### src/rtl/seven_seg_pkg.sv
// ============================================================================
// Module      : seven_seg_pkg
// Description : Shared seven-segment encodings: segment bit positions, glyph
//               table, receiver FSM states and anode helpers.
// Revision    : 1.0 - initial release
// ============================================================================
`default_nettype none

package seven_seg_pkg;

    typedef enum logic [1:0] {
        ST_BLANK  = 2'd0,
        ST_SETTLE = 2'd1,
        ST_HELD   = 2'd2
    } seg_state_e;

    localparam int SEG_A  = 0;
    localparam int SEG_B  = 1;
    localparam int SEG_C  = 2;
    localparam int SEG_D  = 3;
    localparam int SEG_E  = 4;
    localparam int SEG_F  = 5;
    localparam int SEG_G  = 6;
    localparam int SEG_DP = 7;

    // Active-high gfedcba pattern for each hex nibble.
    function automatic logic [6:0] glyph_of(input logic [3:0] val);
        logic [6:0] g;
        case (val)
            4'h0:    g = 7'h3F;
            4'h1:    g = 7'h06;
            4'h2:    g = 7'h5B;
            4'h3:    g = 7'h4F;
            4'h4:    g = 7'h66;
            4'h5:    g = 7'h6D;
            4'h6:    g = 7'h7D;
            4'h7:    g = 7'h07;
            4'h8:    g = 7'h7F;
            4'h9:    g = 7'h6F;
            4'hA:    g = 7'h77;
            4'hB:    g = 7'h7C;
            4'hC:    g = 7'h39;
            4'hD:    g = 7'h5E;
            4'hE:    g = 7'h79;
            default: g = 7'h71;
        endcase
        return g;
    endfunction

    function automatic logic anode_onehot_low(input logic [3:0] an);
        logic [3:0] act;
        act = ~an;
        return (act != 4'd0) && ((act & (act - 4'd1)) == 4'd0);
    endfunction

    function automatic logic [1:0] anode_index(input logic [3:0] an);
        logic [1:0] idx;
        idx = 2'd0;
        for (int i = 3; i >= 0; i--) begin
            if (!an[i]) idx = 2'(i);
        end
        return idx;
    endfunction

endpackage

`default_nettype wire

### src/rtl/seven_seg_glyph_dec.sv
// ============================================================================
// Module      : seven_seg_glyph_dec
// Description : Combinational active-high segment pattern to hex nibble decoder.
// Revision    : 1.0 - initial release
// ============================================================================
`default_nettype none

module seven_seg_glyph_dec
    import seven_seg_pkg::*;
(
    input  logic [6:0] segs,
    output logic [3:0] value,
    output logic       legal
);

    always_comb begin
        value = 4'd0;
        legal = 1'b0;
        for (int v = 0; v < 16; v++) begin
            if (glyph_of(4'(v)) == segs) begin
                value = 4'(v);
                legal = 1'b1;
            end
        end
    end

endmodule

`default_nettype wire

### src/rtl/seven_seg_rx.sv
// ============================================================================
// Module      : seven_seg_rx
// Description : Samples a multiplexed seven-segment display bus and recovers
//               the per-digit hex values, decimal points and validity.
// Revision    : 1.0 - initial release
// ============================================================================
`default_nettype none

module seven_seg_rx
    import seven_seg_pkg::*;
#(
    parameter int STABLE_CYCLES  = 4,
    parameter int TIMEOUT_CYCLES = 1024
) (
    input  logic        clk,
    input  logic        rstn,
    input  logic [7:0]  seven_seg,
    input  logic [3:0]  anode,
    output logic [15:0] digits,
    output logic [3:0]  digit_valid,
    output logic [3:0]  dp,
    output logic        update,
    output logic        glyph_err
);

    localparam logic [7:0]  STABLE_C   = 8'(STABLE_CYCLES);
    localparam logic [15:0] TMO_MAX_C  = 16'(TIMEOUT_CYCLES);
    localparam logic [15:0] TMO_LAST_C = 16'(TIMEOUT_CYCLES - 1);

    // Sample layout: {anode[3:0], seven_seg[7:0]}
    logic [11:0]       sync1_q, sync2_q, prev_q;
    seg_state_e        state_q, state_d;
    logic [7:0]        cnt_q, cnt_d;
    logic [3:0][15:0]  tmo_q, tmo_d;
    logic [15:0]       digits_q, digits_d;
    logic [3:0]        valid_q, valid_d;
    logic [3:0]        dp_q, dp_d;
    logic              update_q, update_d;
    logic              glyph_err_q, glyph_err_d;

    logic              changed, onehot, accept, legal;
    logic [3:0]        value;
    logic [1:0]        idx;

    assign changed = (sync2_q != prev_q);
    assign onehot  = anode_onehot_low(sync2_q[11:8]);
    assign idx     = anode_index(prev_q[11:8]);

    seven_seg_glyph_dec u_dec (
        .segs  (~prev_q[SEG_G:SEG_A]),
        .value (value),
        .legal (legal)
    );

    // The counter tracks how many times prev_q has been seen in a row, so
    // the accepted pattern is prev_q, not the current sample.
    always_comb begin
        state_d = state_q;
        cnt_d   = cnt_q;
        accept  = 1'b0;
        case (state_q)
            ST_BLANK: begin
                if (onehot) begin
                    state_d = ST_SETTLE;
                    cnt_d   = 8'd1;
                end
            end
            ST_SETTLE, ST_HELD: begin
                if (state_q == ST_SETTLE) begin
                    if (cnt_q == STABLE_C) begin
                        accept  = 1'b1;
                        state_d = ST_HELD;
                    end else begin
                        cnt_d = cnt_q + 8'd1;
                    end
                end
                if (changed) begin
                    if (onehot) begin
                        state_d = ST_SETTLE;
                        cnt_d   = 8'd1;
                    end else begin
                        state_d = ST_BLANK;
                        cnt_d   = 8'd0;
                    end
                end
            end
            default: begin
                state_d = ST_BLANK;
                cnt_d   = 8'd0;
            end
        endcase
    end

    // Timeouts are applied first so that an accept on the same digit wins.
    always_comb begin
        digits_d    = digits_q;
        valid_d     = valid_q;
        dp_d        = dp_q;
        tmo_d       = tmo_q;
        glyph_err_d = 1'b0;
        for (int i = 0; i < 4; i++) begin
            if (tmo_q[i] != TMO_MAX_C) tmo_d[i] = tmo_q[i] + 16'd1;
            if (tmo_q[i] == TMO_LAST_C) valid_d[i] = 1'b0;
        end
        if (accept) begin
            if (legal) begin
                digits_d[{idx, 2'b00} +: 4] = value;
                dp_d[idx]                   = ~prev_q[SEG_DP];
                valid_d[idx]                = 1'b1;
                tmo_d[idx]                  = 16'd0;
            end else begin
                glyph_err_d  = 1'b1;
                valid_d[idx] = 1'b0;
            end
        end
        update_d = (digits_d != digits_q) || (dp_d != dp_q) || (valid_d != valid_q);
    end

    always_ff @(posedge clk or negedge rstn) begin
        if (!rstn) begin
            sync1_q     <= '1;
            sync2_q     <= '1;
            prev_q      <= '1;
            state_q     <= ST_BLANK;
            cnt_q       <= 8'd0;
            tmo_q       <= '0;
            digits_q    <= 16'd0;
            valid_q     <= 4'd0;
            dp_q        <= 4'd0;
            update_q    <= 1'b0;
            glyph_err_q <= 1'b0;
        end else begin
            sync1_q     <= {anode, seven_seg};
            sync2_q     <= sync1_q;
            prev_q      <= sync2_q;
            state_q     <= state_d;
            cnt_q       <= cnt_d;
            tmo_q       <= tmo_d;
            digits_q    <= digits_d;
            valid_q     <= valid_d;
            dp_q        <= dp_d;
            update_q    <= update_d;
            glyph_err_q <= glyph_err_d;
        end
    end

    assign digits      = digits_q;
    assign digit_valid = valid_q;
    assign dp          = dp_q;
    assign update      = update_q;
    assign glyph_err   = glyph_err_q;

endmodule

`default_nettype wire

### config.mk
export PLATFORM = ihp-sg13g2
export DESIGN_NAME = seven_seg_rx
export DESIGN_NICKNAME = d
export VERILOG_FILES = /design/src/rtl/seven_seg_pkg.sv /design/src/rtl/seven_seg_glyph_dec.sv /design/src/rtl/seven_seg_rx.sv
export SDC_FILE = /design/constraint.sdc
export NUM_CORES = 1
export LEC_CHECK = 0
export ABC_AREA = 0
export BUFFER_PORTS_ARGS = -buffer_cell sg13g2_buf_2
export CAP_MARGIN = 0
export CORE_MARGIN = 20
export CORE_UTILIZATION = 60
export DETAILED_ROUTE_END_ITERATION = 10
export PLACE_DENSITY = 0.82
export RECOVER_POWER = 100
export SLEW_MARGIN = 25
export SYNTH_ARGS = -nofsm -noshare
export SYNTH_HDL_FRONTEND = slang
export SYNTH_HIERARCHICAL = 1
export SYNTH_SLANG_ARGS = --single-unit
### constraint.sdc
create_clock -name clk -period 2.71 [get_ports clk]
set_clock_uncertainty 0.1 [all_clocks]
set_input_delay 0.542 -clock clk [delete_from_list [all_inputs] [get_ports clk]]
set_output_delay 0.542 -clock clk [all_outputs]
set_load 0.01 [all_outputs]
==> metrics.txt, run 1 <==
Synth Warn #=4; Critical Path, Cell by Cell=buf_1 -> inv_1 -> nor4_1 -> a21oi_1 -> o21ai_1 -> xor2_1 -> nor4_1 -> nand3_1 -> a22oi_1 -> nand4_1 -> or4_1; post-synthesis compound-gate area fraction=around 2.6%; Worst Path Required=2.86 ns; outcome=finished with violations; Layout Area Growth over Synthesis=12.3%; vias in the first global route=between 5000 and 6000; Clock Tree Buf Depth=3; Worst path slowest cell=o21ai_1; period utilisation layout=93.5%; failing checks=fanout limit; TritonCTS clock tree=built; io pins=40; total power=roughly 0.0053 W; Yosys cell types=37; mux cell area share after synthesis=~3.7%; DR WL/cell=27.5 um; Overflow after GRT=0; htree depth=5; Mean Syn Cell Area=19.0 um2; worst skew pair latency=0.37 ns; Reg clk slew, reported paths=approximately 0.030 ns; Worst slew margin=around 72%; routed vias/inst=~6.7; Final Hold Vio Count=0; Worst Tran Pin Value=a little under 0.7 ns; Rows=37; n_taps=0; critical path class=register to register; nature of the critical path startpoint=register; CTS sink count=about 140; non-filler cells, final=approximately 750; post-route antenna net violation count=0; FF-to-FF path depth=11; post-CTS resize count=0; DRC Markers=0; Placed Cells=between 600 and 700; xor/xnor share of the synthesized area=11.2%; largest net degree at the start of global routing=17; chip height=184 um; Worst Path Arrival=about 2.7 ns; class of the worst hold path=register to register; PwrDens=around 380 nW/um2; fill count=855; crit end category=register; total wire length=20600 um; Post-Route Setup TNS=0 ns; max-fanout violation count=1; Syn Nets=between 600 and 700; Gate Count Post-Synth=about 650; total CTS buffers=49; core area=20000 um2; die area=around 34000 um2; vias=4998; IO Port Bufs=39; Worst Path Max Fanout=8; initial antenna violation count=0; drt pass-1 iters=5; share of post-route cells with drive strength above 1=9.61%; Leak=roughly 490 nW; Top cell by count, worst path=nor4_1; Max-Cap Viols=0; post-synthesis simple-gate area fraction=between 20% and 30%; Die Wd=around 180 um; DP HPWL=roughly 14000 um; sequential share of the synthesized area=53.9%; Max Clk Rate=between 300 and 400 MHz; setup violators final=0; routability-driven placement congestion ratio=just over 0.5; Pins Over Slew Limit=0; utilization after layout=a little over two thirds; Max stage delay on crit path=between 0.4 and 0.5 ns; Syn Std Cell Area=approximately 12000 um2; Post-CTS Hold Buffers=0; ant diodes=0; Max VDD drop=around 0.005 V; first-pass GRT wire length=33000 um; post-CTS setup buffers=0; RSZ-0062 raised after global routing=no; initial DRC count=roughly 310; synthesized flop and latch total=approximately 140; largest family of logic cells by synthesized area=simple AND/OR/NAND/NOR gates; clock root cell=buf_8; hold path cells=0; GRT Total Usage=8.40%; Final min period=2.53 ns; Net count, final=around 760; Initial Utilization=61.8%
==> sequential cells by signal, indices dropped and copies added, names as in the netlist <==
name / count
prev_q: 12
tmo_q: 64
state_q: 2
digits: 16
digit_valid: 4
sync1_q: 12
update: 1
sync2_q: 12
glyph_err: 1
dp: 4
cnt_q: 8
==> per-stage QoR <==
step / hold slack, ns / worst slack [ns] / instance area (um2)
floorplan: 0.0836 / 0.823 / 12400
global placement: 0.0852 / 0.545 / 12400
detailed placement: 0.0842 / 0.429 / 12400
CTS: 0.0905 / 0.291 / 14000
global route: 0.0789 / 0.112 / 13900
finish: 0.0846 / 0.175 / 13900
==> layout by cell type (no fill, tap or decap), drive strengths merged, types with 11 or more instances in the layout <==
cell    instances
and4           12
nor2           90
nand4          24
buf           130
nor4           25
nand2          37
o21ai          11
inv            35
mux2           25
xnor2          33
dfrbpq        136
nor3           23
nand3          34
nor2b          20
xor2           62
==> worst max-delay path: cells and delay by family, from the launching register on <==
family | cells | cell delay (ns)
xor gates and xnor gates | 1 | 0.26
DFF | 1 | 0.25
buffers and inverters | 2 | 0.25
and+or+nand+nor | 5 | 0.92
AOI/OAI and AO/OA | 3 | 0.62
==> Yosys cell counts <==
master | instances | area share (%)
buf_2 | 14 | 1.0
buf_1 | 6 | 0.35
nor2_2 | 2 | 0.18
inv_1 | 27 | 1.2
nor3_2 | 5 | 0.66
nand2b_2 | 1 | 0.12
or2_1 | 1 | 0.073
nand2_2 | 1 | 0.088
or3_1 | 4 | 0.41
and3_1 | 3 | 0.31
xor2_1 | 62 | 7.3
nand2_1 | 36 | 2.1
nand2b_1 | 9 | 0.66
xnor2_1 | 33 | 3.9
a21o_1 | 5 | 0.51
or4_1 | 5 | 0.59
a221oi_1 | 4 | 0.47
dfrbpq_1 | 136 | 54
and4_2 | 1 | 0.13
nand4_1 | 24 | 2.1
nor3_1 | 18 | 1.3
nor4_1 | 21 | 1.9
a21oi_1 | 8 | 0.59
nand3_1 | 34 | 2.5
o21ai_1 | 11 | 0.81
nor2b_1 | 20 | 1.5
mux2_1 | 25 | 3.7
buf_16 | 1 | 0.37
nor2_1 | 88 | 5.2
and4_1 | 11 | 1.3
nor4_2 | 4 | 0.70
a22oi_1 | 2 | 0.18
buf_8 | 13 | 2.5
buf_4 | 6 | 0.70
and2_1 | 6 | 0.44
and2_2 | 2 | 0.18
nand3b_1 | 2 | 0.21
==> routing by layer <==
metal / routed length, um / share of wire, % / global-route usage (%)
Metal4: 685 / 3.3 / 0.134
Metal2: 11400 / 55 / 22.7
Metal5: 0 / 0 / 0
Metal3: 8560 / 42 / 12.0
==> power breakdown <==
group	total [W]	switching [W]	internal [W]
combinational	0.000110	0.0000723	0.0000380
sequential	0.00273	0.0000194	0.00271
clock	0.00250	0.000739	0.00176
==> worst paths after layout <==
check                              to       start  slack [ns]
max                            update   prev_q[1]        0.18
min                        sync2_q[8]  sync1_q[8]        0.08
max reg2reg                    update   prev_q[1]        0.18
min reg2reg                sync2_q[8]  sync1_q[8]        0.08
max in group asynchronous    cnt_q[3]        rstn        1.36
min in group asynchronous   tmo_q[34]        rstn        0.41
==> logic make-up (layout without fill, tap and decap cells) <==
kind of cell / count (synthesis) / count (layout)
buf+inv: 67 / 165
flops: 136 / 136
simple gates: 298 / 298
compound gates: 30 / 30
mux: 25 / 25
xor+xnor: 95 / 95
==> area by class of cell <==
class                   instances  area [um2]  share of cell area, %
repair buffers                 81         610                   4.40
multi-input cells             448        4900                   35.4
clock inverters                 8        43.5                  0.314
inverters                      27         147                   1.06
clock buffers                  49        1500                   10.8
flip-flops and latches        136        6660                   48.0
Power figures use the tool's default switching activity.
==> run 2, diff against run 1 <==
- CELL_PAD_IN_SITES_DETAIL_PLACEMENT: unset -> 1
- CELL_PAD_IN_SITES_GLOBAL_PLACEMENT: unset -> 2
- CORE_UTILIZATION: 60 -> 43
- PLACE_DENSITY: 0.82 -> unset
- PLACE_DENSITY_LB_ADDON: unset -> 0.1
==> metrics.txt, run 2 (same netlist as run 1, synthesis figures left out) <==
outcome=finished with violations; failing checks=fanout limit; CTS sink count=136 (unchanged); Final Hold Vio Count=0 (unchanged); Max-Cap Viols=0 (unchanged); vias=4849 (-3.0%); core area=28100 um2 (+40%); worst skew pair latency=0.38 ns (about the same); worst r2r src=prev_q[4]; most common cell after layout, fill and taps aside=dfrbpq_1; Max stage delay on crit path=0.33 ns (-0.12 ns); Max VDD drop=0.0183 V (+270%); Worst slew margin=80.5% (+8.1 points); Post-CTS Hold Buffers=0 (unchanged); Worst Path Max Fanout=8 (unchanged); vias in the first global route=5218 (+3.7%); Initial Utilization=44.0% (-18 points); nature of the critical path startpoint=register; DRC Markers=0 (unchanged); TritonCTS clock tree=built; first-pass GRT wire length=35700 um (+8.0%); die area=43900 um2 (+30%); class of the worst hold path=register to register; multi-input logic area=4910 um2 (about the same); max reg flops=64 (unchanged); commonest cells after routing, fill and taps aside=136 x dfrbpq_1, 89 x nor2_1, 81 x buf_1; Worst Tran Pin Value=0.490 ns (-0.203 ns); DR WL/cell=28.9 um (+5.0%); largest net degree at the start of global routing=17 (unchanged); share of post-route cells with drive strength above 1=8.98% (-0.63 points); total CTS buffers=49 (unchanged); initial DRC count=143 (-54%); WP depth=11 (unchanged); period utilisation layout=87.0% (-6.6 points); fill count=1794 (+110%); wire length on Metal4=330 um (-52%); critical path class=register to register; routability-driven placement congestion ratio=0.483 (-5.7%); worst hold slack=0.0843 ns (-0.000294 ns); Rows=44 (+19%); Layout Area Growth over Synthesis=12.7%; wl on Metal2=12400 um (+8.8%); post-CTS setup buffers=0 (unchanged); R2R Path End=update; ant diodes=0 (unchanged); setup violators final=0 (unchanged); DP HPWL=16200 um (+12%); GRT Total Usage=6.98% (-1.4 points); Worst Path Arrival=2.50 ns (-0.18 ns); Worst Path Required=2.86 ns (about the same); max-fanout violation count=1 (unchanged); initial antenna violation count=0 (unchanged); FF-to-FF path depth=11 (unchanged); Overflow after GRT=0 (unchanged); post-route antenna net violation count=0 (unchanged); Reg clk slew, reported paths=0.02 ns (about the same); clock root cell=buf_8; Largest delay share family, worst path=simple AND/OR/NAND/NOR gates; reg2reg setup slack=0.35 ns (+0.18 ns); n_taps=0 (unchanged); io pins=40 (unchanged); Post-Route Setup TNS=0 ns (unchanged); drt pass-1 iters=4 (-1); Net count, final=765 (+1.1%); crit end category=register; Buf+Inv Stages, Crit Path=1 (-1); Placed Area=12500 um2 (+0.48%); IO Port Bufs=39 (unchanged); Leak=907 nW (+86%); FF/Latch Area=6660 um2 (unchanged); chip height=210 um (+14%); routed vias/inst=6.41 (-4.0%); final instance area=13900 um2 (+0.39%); RSZ-0062 raised after global routing=no; total wire length=21900 um (+6.1%); post-CTS resize count=0 (unchanged); Max Clk Rate=424 MHz (+7.6%); end of the critical path=update; Largest Register=tmo_q; Die Wd=210 um (+14%); Worst path slowest cell=o21ai_1; Pins Over Slew Limit=0 (unchanged); Metal3 wire len=9170 um (+7.2%); htree depth=5 (unchanged); Clock Tree Buf Depth=3 (unchanged); total power=0.00532 W (-0.29%); Final min period=2.36 ns (-0.178 ns); start point of the critical path=prev_q[4]; Critical Path, Cell by Cell=buf_2 -> nand2_1 -> nor3_1 -> a21oi_1 -> o21ai_1 -> xor2_1 -> nor4_1 -> nand3_1 -> a221oi_1 -> nand4_1 -> or4_1; PwrDens=382 nW/um2 (-0.68%)
-- run 2: metrics by stage --
step           instances  util (%)  setup slack, ns
2_1_floorplan        651         -            0.823
3_3_place_gp         700      44.4            0.556
3_5_place_dp         700      44.4            0.444
4_1_cts              757      49.9            0.452
5_1_grt              757      49.6            0.113
6_report             757      49.6            0.353
-- run 2: layer usage --
metal	track usage, %	part of all wire [%]	vias up
Metal1	-	-	2518
Metal2	18.4	57	2277
Metal3	10.5	42	54
Metal4	0	1.5	0
Metal5	0	0	-
-- run 2: power breakdown --
part           internal (W)  switching [W]
Clock               0.00176       0.000721
Combinational     0.0000385      0.0000738
Sequential          0.00271      0.0000194
-- run 2: how the worst min path moves through the flow --
stage	depth (start not counted)	start	slack (ns)	to
5_1_grt	0	sync1_q[10]	0.08	sync2_q[10]
2_1_floorplan	0	sync1_q[0]	0.08	sync2_q[0]
3_5_place_dp	0	sync1_q[0]	0.09	sync2_q[0]
4_1_cts	0	sync1_q[2]	0.08	sync2_q[2]
6_report	0	sync1_q[2]	0.08	sync2_q[2]
3_3_place_gp	0	sync1_q[9]	0.08	sync2_q[9]
-- run 2: layout make-up --
type                       count  area share, %
multi-input combinational    448           35.2
timing repair buffer          89           4.74
inverter                      27           1.06
clock inverter                 8          0.313
clock buffer                  49           10.8
sequential                   136           47.8
==> run 3, diff against run 2 <==
- PLACE_DENSITY_LB_ADDON: 0.1 -> 0.12
==> metrics.txt, run 3 (same netlist as run 1, synthesis figures left out) <==
crit end category=register; first-pass GRT wire length=34800 um (-2.5%); total power=0.00532 W (about the same); register share of total power=51.3% (about the same); worst skew pair latency=0.37 ns (about the same); Max-Cap Viols=0 (unchanged); share of post-route cells with drive strength above 1=9.27% (+0.29 points); total CTS buffers=49 (unchanged); setup violators final=0 (unchanged); Max stage delay on crit path=0.31 ns (-0.02 ns); Pins Over Slew Limit=0 (unchanged); RSZ-0062 raised after global routing=no; Leak=905 nW (-0.28%); DRC Markers=0 (unchanged); nature of the critical path startpoint=register; Top cell by count, worst path=a221oi_1; post-route antenna net violation count=0 (unchanged); failing checks=fanout limit; Largest delay share family, worst path=simple AND/OR/NAND/NOR gates; outcome=finished with violations; wire length on Metal4=209 um (-37%); drt pass-1 iters=4 (unchanged); routed vias/inst=6.39 (-0.25%); vias in the first global route=5244 (+0.50%); Post-Route Setup TNS=0 ns (unchanged); Final min period=2.35 ns (-0.00626 ns); initial antenna violation count=0 (unchanged); Overflow after GRT=0 (unchanged); total wire length=21500 um (-1.8%); Worst Tran Pin Value=0.556 ns (+0.0656 ns); DR WL/cell=28.5 um (-1.5%); Clock Tree Buf Depth=3 (unchanged); Post-CTS Hold Buffers=0 (unchanged); Net count, final=763 (-0.26%); DP HPWL=16000 um (-0.94%); commonest cells after routing, fill and taps aside=136 x dfrbpq_1, 89 x nor2_1, 77 x buf_1; n_taps=0 (unchanged); switching power=0.000814 W (about the same); Hold Crit Start=sync1_q[6]; Critical Path, Cell by Cell=buf_1 -> nor2b_1 -> mux2_1 -> a221oi_1 -> nand2_1 -> xor2_1 -> nor4_1 -> nand3_1 -> a221oi_1 -> nand4_1 -> or4_1; max reg flops=64 (unchanged); max-fanout violation count=1 (unchanged); Largest Register=tmo_q; clock root cell=buf_8; post-CTS setup buffers=0 (unchanged); chip height=210 um (unchanged); io pins=40 (unchanged); start point of the critical path=prev_q[1]; GRT Total Usage=6.70% (-0.28 points); die area=43900 um2 (unchanged); Worst Path Arrival=2.50 ns (about the same); ant diodes=0 (unchanged); worst r2r src=prev_q[1]; Worst Path Required=2.86 ns (about the same); Die Wd=210 um (unchanged); Final Hold Vio Count=0 (unchanged); Worst Path Max Fanout=8 (unchanged); fill count=1815 (+1.2%); critical path class=register to register; routability-driven placement congestion ratio=0.488 (+1.2%); class of the worst hold path=register to register; period utilisation layout=86.7% (-0.23 points); Worst slew margin=77.8% (-2.6 points); most common cell after layout, fill and taps aside=dfrbpq_1; Sw Share=15.3% (about the same); Worst path slowest cell=nand2_1; largest net degree at the start of global routing=17 (unchanged); wl on Metal2=12200 um (-1.2%); TritonCTS clock tree=built; htree depth=5 (unchanged); Layout Area Growth over Synthesis=12.6%; Max VDD drop=0.00622 V (-66%); PwrDens=382 nW/um2 (about the same); core area=28100 um2 (unchanged); clock power share=46.6% (about the same); Comb power frac=2.1% (about the same); Initial Utilization=44.0% (unchanged); CTS sink count=136 (unchanged); Max Clk Rate=425 MHz (+0.27%); Buf+Inv Stages, Crit Path=1 (unchanged); initial DRC count=187 (+31%); post-CTS resize count=0 (unchanged); Int Pwr=0.00450 W (about the same); Reg clk slew, reported paths=0.02 ns (about the same); Rows=44 (unchanged); Metal3 wire len=9060 um (-1.2%); IO Port Bufs=39 (unchanged); vias=4824 (-0.52%)
## run 3: cell types whose count changed in the layout (fill, tap and decap cells not counted)
cell	before	now
nor4_1	21	22
buf_2	8	10
nor4_2	4	3
nor3_2	2	3
buf_1	81	77
nor3_1	21	20
## run 3: worst register-to-register path: stages, from the launching register on
cell	delay [ns]
dfrbpq_1	0.24
buf_1	0.19
nor2b_1	0.08
mux2_1	0.12
a221oi_1	0.19
nand2_1	0.31
xor2_1	0.17
nor4_1	0.18
nand3_1	0.11
a221oi_1	0.19
nand4_1	0.15
or4_1	0.21
## run 3: power by group through the flow
stage | combinational (W) | clock (W) | sequential (W)
finish | 0.000111 | 0.00248 | 0.00273
global route | 0.000124 | 0.00262 | 0.00273
CTS | 0.000113 | 0.00251 | 0.00273
detailed placement | 0.000113 | 0 | 0.00275
global placement | 0.000110 | 0 | 0.00275
floorplan | 0.0000719 | 0 | 0.00274
## run 3: worst paths after layout
kind,to,slack (ns),depth (start not counted)
setup / recovery,update,0.36,11
hold reg to reg,sync2_q[6],0.09,0
min in group asynchronous,prev_q[0],0.58,2
max in group asynchronous,tmo_q[22],1.39,4
hold / removal,sync2_q[6],0.09,0
setup reg to reg,update,0.36,11
## run 3: layout make-up
cell class	instances	area (um2)	share of cell area, %
timing repair buffer	87	650	4.67
multi-input combinational	448	4900	35.3
inverter	27	147	1.06
sequential	136	6660	47.9
clock buffer	49	1500	10.8
clock inverter	8	43.5	0.313
## run 3: through the flow
step	worst slack, ns	cell area, um2	hold slack (ns)	utilization, %	std cells
final	0.359	13900	0.0886	49.5	755
after global routing	0.173	13900	0.0908	49.5	755
after CTS	0.384	14000	0.0855	49.8	755
after detailed placement	0.387	12500	0.0848	44.3	698
after global placement	0.498	12500	0.0855	44.3	698
after floorplan	0.823	12400	0.0836	-	651
## run 3: per-layer routing
layer	share of wire, %	global-route usage (%)
Metal2	57	17.7
Metal3	42	10.0
Metal4	0.97	0
Metal5	0	0
